$ cat src/rtl/hazard_stall_controller.sv
// Hazard/stall controller for the 5-stage MIPS pipeline: stalls, flushes, forwarding and MDU sequencing.
// Optional performance counters (stall_cycles, flush_cycles) are enabled by defining HAZARD_PERF_CNT_EN.
module hazard_stall_controller #(
    parameter int WIDTH_5  = 5,
    parameter int MULT_LAT = 4,
    parameter int DIV_LAT  = 32,
    parameter int CNT_W    = 6
) (
    input  logic               clk,
    input  logic               rst_n,
    input  logic [WIDTH_5-1:0] Rs_D,
    input  logic [WIDTH_5-1:0] Rt_D,
    input  logic [WIDTH_5-1:0] Rs_E,
    input  logic [WIDTH_5-1:0] Rt_E,
    input  logic [WIDTH_5-1:0] WriteReg_E,
    input  logic [WIDTH_5-1:0] WriteReg_M,
    input  logic [WIDTH_5-1:0] WriteReg_W,
    input  logic               RegWrite_E,
    input  logic               RegWrite_M,
    input  logic               RegWrite_W,
    input  logic               MemtoReg_E,
    input  logic               MemtoReg_M,
    input  logic               Branch_D,
    input  logic               Jr_D,
    input  logic               J_D,
    input  logic               PCSrc_D,
    input  logic               mdu_start_E,
    input  logic               mdu_is_div_E,
    output logic               EN_F,
    output logic               EN_FD,
    output logic               CLR_FD,
    output logic               EN_DE,
    output logic               CLR_DE,
    output logic               bubble_EM,
    output logic [1:0]         ForwardA_E,
    output logic [1:0]         ForwardB_E,
    output logic               ForwardA_D,
    output logic               ForwardB_D,
    output logic               mdu_busy,
`ifdef HAZARD_PERF_CNT_EN
    output logic [31:0]        stall_cycles,
    output logic [31:0]        flush_cycles,
`endif
    output logic               mdu_done
);

    typedef enum logic [1:0] {RUN, MDU_WAIT, MDU_RELEASE} state_t;

    state_t             state_q, state_d;
    logic [CNT_W-1:0]   cnt_q, cnt_d;
    logic               lwstall, branchstall, stall_d;

    function automatic logic [1:0] fwd_e(input logic [WIDTH_5-1:0] src,
                                         input logic [WIDTH_5-1:0] wr_m, input logic we_m,
                                         input logic [WIDTH_5-1:0] wr_w, input logic we_w);
        if (src != '0 && we_m && src == wr_m)      return 2'b10;
        else if (src != '0 && we_w && src == wr_w) return 2'b01;
        else                                       return 2'b00;
    endfunction

    // A branch source is not yet available if Execute will write it, or Memory holds a load to it.
    function automatic logic src_busy(input logic [WIDTH_5-1:0] src);
        return (src != '0) && ((RegWrite_E && WriteReg_E == src) || (MemtoReg_M && WriteReg_M == src));
    endfunction

    always_comb begin
        lwstall     = MemtoReg_E && RegWrite_E && (WriteReg_E != '0) &&
                      (WriteReg_E == Rs_D || WriteReg_E == Rt_D);
        branchstall = (Branch_D && (src_busy(Rs_D) || src_busy(Rt_D))) || (Jr_D && src_busy(Rs_D));
        stall_d     = lwstall || branchstall;
    end

    always_ff @(posedge clk or negedge rst_n) begin
        if (!rst_n) begin
            state_q <= RUN;
            cnt_q   <= '0;
        end else begin
            state_q <= state_d;
            cnt_q   <= cnt_d;
        end
    end

    always_comb begin
        state_d   = RUN;
        cnt_d     = cnt_q;
        EN_F      = 1'b1;
        EN_FD     = 1'b1;
        EN_DE     = 1'b1;
        CLR_FD    = 1'b0;
        CLR_DE    = 1'b0;
        bubble_EM = 1'b0;
        mdu_busy  = 1'b0;
        mdu_done  = 1'b0;
        if (state_q == MDU_WAIT) begin
            EN_F      = 1'b0;
            EN_FD     = 1'b0;
            EN_DE     = 1'b0;
            bubble_EM = 1'b1;
            mdu_busy  = 1'b1;
            if (cnt_q == '0) begin
                mdu_done = 1'b1;
                state_d  = MDU_RELEASE;
            end else begin
                cnt_d   = cnt_q - 1'b1;
                state_d = MDU_WAIT;
            end
        end else if (state_q == RUN && mdu_start_E) begin
            // The start cycle counts toward the hold, and the final WAIT cycle is counter==0.
            EN_F      = 1'b0;
            EN_FD     = 1'b0;
            EN_DE     = 1'b0;
            bubble_EM = 1'b1;
            mdu_busy  = 1'b1;
            cnt_d     = mdu_is_div_E ? CNT_W'(DIV_LAT - 2) : CNT_W'(MULT_LAT - 2);
            state_d   = MDU_WAIT;
        end else if (stall_d) begin
            EN_F   = 1'b0;
            EN_FD  = 1'b0;
            EN_DE  = 1'b0;
            CLR_DE = 1'b1;
        end else if (PCSrc_D || J_D || Jr_D) begin
            EN_FD  = 1'b0;
            CLR_FD = 1'b1;
        end
        if (!rst_n) begin
            EN_F      = 1'b0;
            EN_FD     = 1'b0;
            EN_DE     = 1'b0;
            CLR_FD    = 1'b1;
            CLR_DE    = 1'b1;
            bubble_EM = 1'b0;
            mdu_busy  = 1'b0;
            mdu_done  = 1'b0;
        end
    end

    always_comb begin
        ForwardA_E = 2'b00;
        ForwardB_E = 2'b00;
        ForwardA_D = 1'b0;
        ForwardB_D = 1'b0;
        if (rst_n) begin
            ForwardA_E = fwd_e(Rs_E, WriteReg_M, RegWrite_M, WriteReg_W, RegWrite_W);
            ForwardB_E = fwd_e(Rt_E, WriteReg_M, RegWrite_M, WriteReg_W, RegWrite_W);
            ForwardA_D = (Rs_D != '0) && RegWrite_M && (WriteReg_M == Rs_D);
            ForwardB_D = (Rt_D != '0) && RegWrite_M && (WriteReg_M == Rt_D);
        end
    end

`ifdef HAZARD_PERF_CNT_EN
    logic [31:0] stall_cycles_q, stall_cycles_d, flush_cycles_q, flush_cycles_d;

    always_comb begin
        stall_cycles_d = stall_cycles_q + {31'd0, ~EN_F};
        flush_cycles_d = flush_cycles_q + {31'd0, CLR_FD};
    end

    always_ff @(posedge clk or negedge rst_n) begin
        if (!rst_n) begin
            stall_cycles_q <= '0;
            flush_cycles_q <= '0;
        end else begin
            stall_cycles_q <= stall_cycles_d;
            flush_cycles_q <= flush_cycles_d;
        end
    end

    assign stall_cycles = stall_cycles_q;
    assign flush_cycles = flush_cycles_q;
`endif

endmodule

$ cat config.mk
export PLATFORM = asap7
export DESIGN_NAME = hazard_stall_controller
export DESIGN_NICKNAME = d
export VERILOG_FILES = /design/src/rtl/hazard_stall_controller.sv
export SDC_FILE = /design/constraint.sdc
export NUM_CORES = 1
export LEC_CHECK = 0
export BUFFER_PORTS_ARGS = -buffer_cell BUFx2_ASAP7_75t_R
export CORE_MARGIN = 2.5
export CORE_UTILIZATION = 45
export CORNER = TC
export CTS_CLUSTER_DIAMETER = 5
export DETAILED_ROUTE_END_ITERATION = 10
export PLACE_DENSITY = 0.76
export REMOVE_ABC_BUFFERS = 1
export SLEW_MARGIN = 20
export SYNTH_ARGS = -nofsm -noshare
export SYNTH_HDL_FRONTEND = slang
export SYNTH_SLANG_ARGS = --single-unit
$ cat constraint.sdc
# times in ps, capacitances in fF
create_clock -name clk -period 330 [get_ports clk]
set_clock_uncertainty 15 [all_clocks]
set_input_delay 16.5 -clock clk [delete_from_list [all_inputs] [get_ports clk]]
set_output_delay 16.5 -clock clk [all_outputs]
set_load 2 [all_outputs]
Word level (Yosys, flattened, before mapping)
Index checks and enable logic that the tools add are counted.
W data, S select, Z words.
{"block": "totals", "out_inout_bits": 14, "in_bits": 48, "reg_bits": 8}
{"block": "classes", "muxes": 39, "eq_ne": 10, "addsub": 1, "reduce_logical": 41}
{"cell": "$eq A5 B5 Y1", "n": 8}
{"cell": "$mux W1", "n": 29}
{"cell": "$reduce_bool A5 Y1", "n": 5}
{"cell": "$logic_and A1 B1 Y1", "n": 24}
{"cell": "$mux W6", "n": 3}
{"cell": "$mux W2", "n": 6}
{"cell": "$logic_or A1 B1 Y1", "n": 8}
{"cell": "$logic_not A6 Y1", "n": 1}
{"cell": "$sub A6 B1 Y6 const B", "n": 1}
{"cell": "$mux W5", "n": 1}
{"cell": "$eq A2 B1 Y1 const B", "n": 1}
{"cell": "$logic_not A2 Y1", "n": 1}
{"cell": "$ne A2 B2 Y1 const B", "n": 1}
{"cell": "$reduce_and A2 Y1", "n": 1}
{"cell": "$reduce_bool A2 Y1", "n": 1}

Depth between registers and ports, before layout
Gate-level depths: netlist of run 1.
{"block": "depth", "ltp_word": 12, "mapped_depth": 8, "depth_no_buf": 6}

Least setup slack after synthesis of run 1
Ideal clock, no wire load.
{"block": "synth_timing", "path_kind": "reg2reg", "start": "register cnt_q[0]", "end": "register cnt_q[3]", "slack_ps": 31.5, "arrival_time_ps": 254.9, "setup_ps": 28.6, "path_buffers": 2, "required_time_ps": 286.4, "period_less_slack_ps": 298.5, "path_stages_with_launch": 9, "path_cell_list": "DFFASRHQNx1 > AND3x2 > AND3x1 > AND3x1 > BUFx6f > NOR2x2 > BUFx12f > OA21x2 > OAI21x1"}
{"block": "synth_between", "elab_chain_cells": 3, "elab_cells_between_ends": 6, "classes_between": "add/sub: 1; eq/ne: 1; mux: 2; reduce/logical: 2"}
{"element": "start, declared", "line": "50", "source": "logic [CNT_W-1:0] cnt_q, cnt_d;"}
{"element": "start signal, assigned", "line": "79", "source": "cnt_q <= cnt_d;"}
{"element": "$sub A6 B1 Y6 or $logic_not A6 Y1 (tied branches)", "line": "104, 100"}
{"element": "$mux W6 or $ne A2 B2 Y1 (tied branches)"}
{"element": "$mux W6 or $reduce_and A2 Y1 (tied branches)"}
Several ways; a longest one is shown, not always the timed one. The select of a mux whose other input is x is not followed.
A chain may end at the register's enable or synchronous reset.

Worst setup path in the final report of run 1
{"block": "layout_timing", "start": "register cnt_q[1]", "end": "output mdu_done"}
{"block": "layout_between", "elab_chain_cells": 4}
{"element": "$logic_not A6 Y1", "line": "100", "source": "if (cnt_q == '0) begin"}
{"element": "$mux W1", "line": "100"}
{"element": "$mux W1", "line": "94", "source": "if (state_q == MDU_WAIT) begin"}
{"element": "$mux W1", "line": "125", "source": "if (!rst_n) begin"}
{"element": "end, declared", "line": "44", "source": "output logic mdu_done"}
No other way between the ends.

==> out/qor.csv, run 1 <==
metric,value,unit
max frequency,3.37,GHz
Global Route Usage Sum,0.0456,
WL per Instance,1.91,um
crit path kind,flip-flop to output pin,
Core Region,36.6,um^2
sw power,0.0809,mW
crit-path max cell delay,70,ps
Hold Crit Class,input pin to flip-flop,
# nets final,251,
Initial DRC Count,14,
Static Leakage,17.9,nW
global-route wire length before repair,733,um
Logic pwr share,0.651,
power per cell area,8810,mW/mm^2
final period utilization,0.899,
Crit. End Element,output pin,
Clk network pwr share,0.089,
Post-synth ARST share,1.00,
CTS root buf,BUFx2,
Routed Wire Length,469,um
largest net degree at the start of global routing,14,
DR vias/cell,6.00,
Synth cell types,25,
total power,0.205,mW
gr ovfl total,0,
crit path max-delay cell type,DFFASRHQNx1,
#FFs+latches synth,8,
fin. max-slew vios,0,
clock-pin transition on the worst setup and hold timing paths,14,ps
placed wire-length estimate,438,um
M3 GRT Util,0.0858,
TritonCTS Buffers,3,
Yosys warning count,1,
Buffers on Ports,61,
crit path cell chain,"AND3x2, AND3x1, AND3x1, AND2x2, BUFx2",
Seq pwr share,0.259,
DIE WIDTH,11.2,um
worst path required time,299,ps
slew margin rel.,0.836,
busiest grt layer,M3,
Pre-antenna DRT Iters,4,
synthesized area per cell,0.132,um^2
clk sink count,8,
endpoints failing setup,0,
# DRC,0,
n_diodes,0,
Die Area,126,um^2
Die Ht,11.2,um
H-Tree Depth,1,
sequential area share after synthesis,0.174,
# Post-CTS Setup Buffers,0,
internal power,0.124,mW
CP most frequent cell,AND3x1,
P&R area growth vs syn,33.7,%
RSZ-0062 raised after global routing,false,
CP startpoint kind,flip-flop,
Max-Cap Viols,0,
minimum clock period,297,ps
Antenna Nets Post-Route,0,
num rows,22,
most common library cells after synthesis,"XNOR2x2 (37), INVx1 (10), AND2x2 (9), AO21x1 (9)",
CTS Buffer Depth,2,
CP max FO,5,
M4 Track Usage GR,0.0340,
"Cell Area, Synth",17.4,um^2
vias in the first global route,1582,
ratio of cells with drive above 1 in the final layout,0.622,
M2 Use GR,0.0705,
Area contributors post-synth,"XNOR2x2 (34%), DFFASRHQNx1 (17%), AND4x1 (4.7%)",
post-synth top area share,0.341,
Top-Level Pins,62,
Worst Max-Slew Pin Slew,52.5,ps
VDD IR-drop max,2.91,mV
CP Buf/Inv Count,1,
setup TNS,0,ps
Synth area leader,XNOR2x2,
Vias,1469,
Post-synth top flop,DFFASRHQNx1,
Worst EP arrival,265,ps
Mapped Cells,132,
sw frac,0.395,
cell family with most CP delay,simple AND/OR/NAND/NOR gates,
clock latency on the worst-skew pair,37,ps
Layout fillers,219,
RD Place Congestion,0.507,
most common cell in the synthesized netlist,XNOR2x2,
status,completed,
Initial Utilization,0.476,
CTS tree,built,
endpoints failing hold,0,
==> kinds of logic after synthesis <==
kind of cell	share of synthesized area
buf+inv	0.0612
other cells	0.00251
simple gates	0.247
flops	0.174
compound gates	0.164
xor+xnor	0.350
==> registers in the layout, indices dropped and copies added (netlist names) <==
register,count
state_q,2
cnt_q,6
==> worst min-delay path: stages <==
cell and delay [ps]:
BUFx2 15, AND2x2 22, OAI21x1 13, OAI21x1 8
==> stage by stage <==
step	worst slack, ps	cells	hold WS [ps]	cell area, um^2	utilization
after global placement	41.3	240	11.5	22.9	0.626
after global routing	23.6	245	7.63	23.3	0.636
after floorplan	38.7	134	-19.7	17.1	-
after CTS	31.8	245	8.03	23.3	0.636
after detailed placement	35.7	240	11.8	22.9	0.626
final	33.2	245	9.08	23.3	0.636
==> per-layer routing <==
metal | up-vias | wire length (um)
M1 | 601 | -
M2 | 740 | 142
M3 | 96 | 207
M4 | 32 | 67
M5 | 0 | 52
M6 | 0 | 0
M7 | - | 0
==> worst paths after layout <==
path	from	end	slack, ps	cells past startpoint
worst max-delay path	cnt_q[1]	mdu_done	33	5
worst min-delay path	mdu_is_div_E	cnt_q[3]	9	4
worst max register to register	cnt_q[1]	cnt_q[1]	40	6
worst min register to register	cnt_q[5]	cnt_q[5]	44	1
max in group asynchronous	rst_n	cnt_q[4]	265	3
min in group asynchronous	rst_n	state_q[1]	14	3
==> final cells by class <==
| type | instances | area, um^2 | area share |
|---|---|---|---|
| repair buffers | 64 | 4.68 | 0.201 |
| well taps | 44 | 1.28 | 0.0552 |
| tie cells | 8 | 0.350 | 0.0150 |
| clock buffers | 3 | 0.219 | 0.00940 |
| multi-input cells | 108 | 13.3 | 0.570 |
| inverters | 10 | 0.437 | 0.0188 |
| flip-flops and latches | 8 | 3.03 | 0.130 |
==> repair_timing <==
action                    CTS  global route
hold endpoints to repair    8             0
resized for setup           0             0
hold buffers                2             0
==> placed cells by master (no fill, tap or decap), drive strengths merged <==
| cell type | count |
|---|---|
| OA211 | 2 |
| OAI21 | 5 |
| DFFASRHQN | 8 |
| AO21 | 9 |
| NOR2 | 2 |
| AND2 | 9 |
| OR3 | 1 |
| AOI21 | 4 |
| AND5 | 6 |
| TIEHI | 8 |
| AOI211 | 1 |
| OR5 | 5 |
| NAND2 | 2 |
| XNOR2 | 37 |
| BUF | 67 |
| INV | 10 |
| OA21 | 6 |
| AND3 | 9 |
| AND4 | 9 |
| XOR2 | 1 |
==> power groups by stage <==
stage          Sequential [mW]  Clock [mW]  Combinational (mW)
6_report                0.0531      0.0183               0.133
5_1_grt                 0.0538      0.0197               0.141
4_1_cts                 0.0532      0.0185               0.134
3_5_place_dp            0.0539           0               0.134
3_3_place_gp            0.0534           0               0.131
2_1_floorplan           0.0544           0              0.0998
Note: power is estimated with default switching activity, not from simulation.
==> inputs of run 2 (changes only) <==
Settings changed: ABC_AREA set to 1, PLACE_DENSITY 0.76 to 0.73.
==> out/qor.csv, run 2 <==
metric,value,unit,change
status,completed,,
Reg-to-Reg End,cnt_q[1],,
slew margin rel.,0.808,,-0.0275
TritonCTS Buffers,3,,unchanged
num rows,24,,+9.1%
Top Registers,"cnt_q (6), state_q (2)",,
Mapped Cells,169,,+28%
setup TNS,0,ps,unchanged
Antenna Nets Post-Route,0,,unchanged
RSZ-0062 raised after global routing,false,,
largest register by flop count,cnt_q,,
H-Tree Depth,1,,unchanged
minimum clock period,288,ps,-8.68 ps
Worst Max-Slew Pin Slew,61.3,ps,+8.78 ps
post-CTS sizing,0,,unchanged
R2R setup slack,42,ps,+2 ps
# nets final,290,,+16%
RD Place Congestion,0.525,,+3.5%
worst path required time,337,ps,+38 ps
clock latency on the worst-skew pair,37,ps,about the same
Pre-antenna DRT Iters,4,,unchanged
Die Area,139,um^2,+10%
"Cell Area, Synth",20.7,um^2,+19%
endpoints failing setup,0,,unchanged
Layout fillers,267,,+22%
DIE WIDTH,11.8,um,+5.0%
# DRC,0,,unchanged
Synth area leader,XOR2x2,,
power per cell area,8960,mW/mm^2,+1.7%
Post-synth top flop,DFFASRHQNx1,,
P&R area growth vs syn,30.8,%,
crit path kind,flip-flop to flip-flop,,
Initial DRC Count,49,,+35
Initial Utilization,0.477,,+0.00114
Global Route Usage Sum,0.0444,,-0.00117
Static Leakage,19.9,nW,+11%
largest net degree at the start of global routing,10,,-4
sequential area share after synthesis,0.147,,-0.0278
Core Region,43.4,um^2,+19%
total power,0.242,mW,+18%
CP max FO,7,,+2
DR vias/cell,5.63,,-6.2%
RR Startpoint,cnt_q[0],,
Top-Level Pins,62,,unchanged
CP startpoint kind,flip-flop,,
placed wire-length estimate,472,um,+7.8%
global-route wire length before repair,792,um,+8.0%
Area contributors post-synth,"XOR2x2 (15%), DFFASRHQNx1 (15%), XNOR2x2 (12%)",,
CP most frequent cell,NAND2x2,,
vias in the first global route,1641,,+3.7%
VDD IR-drop max,2.10,mV,-28%
fin. max-slew vios,0,,unchanged
Crit. End Element,flip-flop,,
"most common cell after layout, fill and taps aside",BUFx2,,
Max-Cap Viols,0,,unchanged
Hold Crit Class,input pin to asynchronous set/reset pin,,
worst reg2reg path depth,8,,+2
Routed Wire Length,504,um,+7.5%
fin cells,288,,+18%
dpl cells,283,,+18%
synthesized area per cell,0.122,um^2,-7.1%
CTS root buf,BUFx2,,
setup ws final,41.9,ps,+8.68 ps
Buffers on Ports,61,,unchanged
max frequency,3.47,GHz,+3.0%
Synth cell types,32,,+28%
pre-CTS setup slack,44.1,ps,+8.39 ps
clock-pin transition on the worst setup and hold timing paths,15,ps,about the same
most frequent cells in the layout,"BUFx2 (66), INVx1 (20), NOR2x1 (20)",,
most common library cells after synthesis,"INVx1 (20), NOR2x1 (20), XOR2x2 (19)",,
CTS Buffer Depth,2,,unchanged
Worst EP arrival,295,ps,+30 ps
max reg flops,6,,unchanged
gr ovfl total,0,,unchanged
Die Ht,11.8,um,+5.0%
WL per Instance,1.75,um,-8.6%
n_diodes,0,,unchanged
ratio of cells with drive above 1 in the final layout,0.525,,-0.0969
crit path max-delay cell type,DFFASRHQNx1,,
#FFs+latches synth,8,,unchanged
post-synth top area share,0.147,,-0.194
endpoints failing hold,0,,unchanged
Vias,1620,,+10%
Post-synth ARST share,1.00,,unchanged
crit path cell chain,"NAND2x2, NOR2x2, NAND3x2, OR3x2, NAND2x2, INVx6, NAND2x2, AO21x2",,
crit-path max cell delay,76,ps,+7 ps
Yosys warning count,1,,unchanged
final period utilization,0.873,,-0.0263
CTS tree,built,,
clk sink count,8,,unchanged
[run 2: cell count changes after synthesis, sizes merged, moves of 8 or more]
cell,change
XNOR2,-21
NAND2,+14
NOR2,+20
AND3,-8
INV,+13
XOR2,+18
[run 2: logic make-up after synthesis]
kind of cell	share of synthesized area
AND/OR/NAND/NOR	0.359
AO/OA/AOI/OAI	0.161
other	0.00211
flip-flops	0.147
XOR/XNOR	0.271
buffers and inverters	0.0606
[run 2: worst max path at each step]
stage / to / start / cells past startpoint / slack [ps]
6_report: cnt_q[1] / cnt_q[0] / 8 / 42
5_1_grt: cnt_q[1] / cnt_q[0] / 8 / 32
4_1_cts: cnt_q[1] / cnt_q[0] / 8 / 42
3_5_place_dp: cnt_q[1] / cnt_q[0] / 8 / 44
3_3_place_gp: cnt_q[1] / cnt_q[0] / 8 / 47
2_1_floorplan: cnt_q[1] / cnt_q[0] / 8 / 56
[run 2: what timing repair did]
action	CTS	global route
hold buffers	2	0
setup buffers	0	0
endpoints found under the hold margin	8	0
[run 2: layer usage]
layer | wire, um | vias up | global-route usage
M7 | 0 | - | 0
M6 | 0 | 0 | 0
M5 | 37 | 0 | 0.0247
M4 | 85 | 28 | 0.0378
M3 | 193 | 93 | 0.0725
M2 | 188 | 804 | 0.0864
M1 | - | 695 | -
[run 2: area by class of cell]
type | count | area (um^2) | area share
Clock buffer | 3 | 0.219 | 0.00808
Timing Repair Buffer | 63 | 4.59 | 0.170
Tap cell | 48 | 1.40 | 0.0517
Multi-Input combinational cell | 135 | 16.4 | 0.605
Sequential cell | 8 | 3.03 | 0.112
Inverter | 23 | 1.11 | 0.0409
Tie cell | 8 | 0.350 | 0.0129
[run 2: power by group]
group	internal (mW)	switching, mW	total (mW)
registers	0.0458	0.0157	0.0615
logic	0.0777	0.0846	0.162
clock network	0.00928	0.00930	0.0186
total	0.133	0.110	0.242
[run 2: per-stage QoR]
step,utilization,hold slack [ps],instance area (um^2)
after floorplan,-,-19.7,20.8
after global placement,0.615,9.41,26.7
after detailed placement,0.615,8.98,26.7
after CTS,0.624,7.96,27.1
after global routing,0.624,9.21,27.1
final,0.624,7.61,27.1
[run 2: critical path, delay by kind of cell (launching register included)]
kind                   cells  cell delay, ps
AND/OR/NAND/NOR            6             141
AO/OA/AOI/OAI              1              24
buffers and inverters      1              14
flip-flops                 1              76
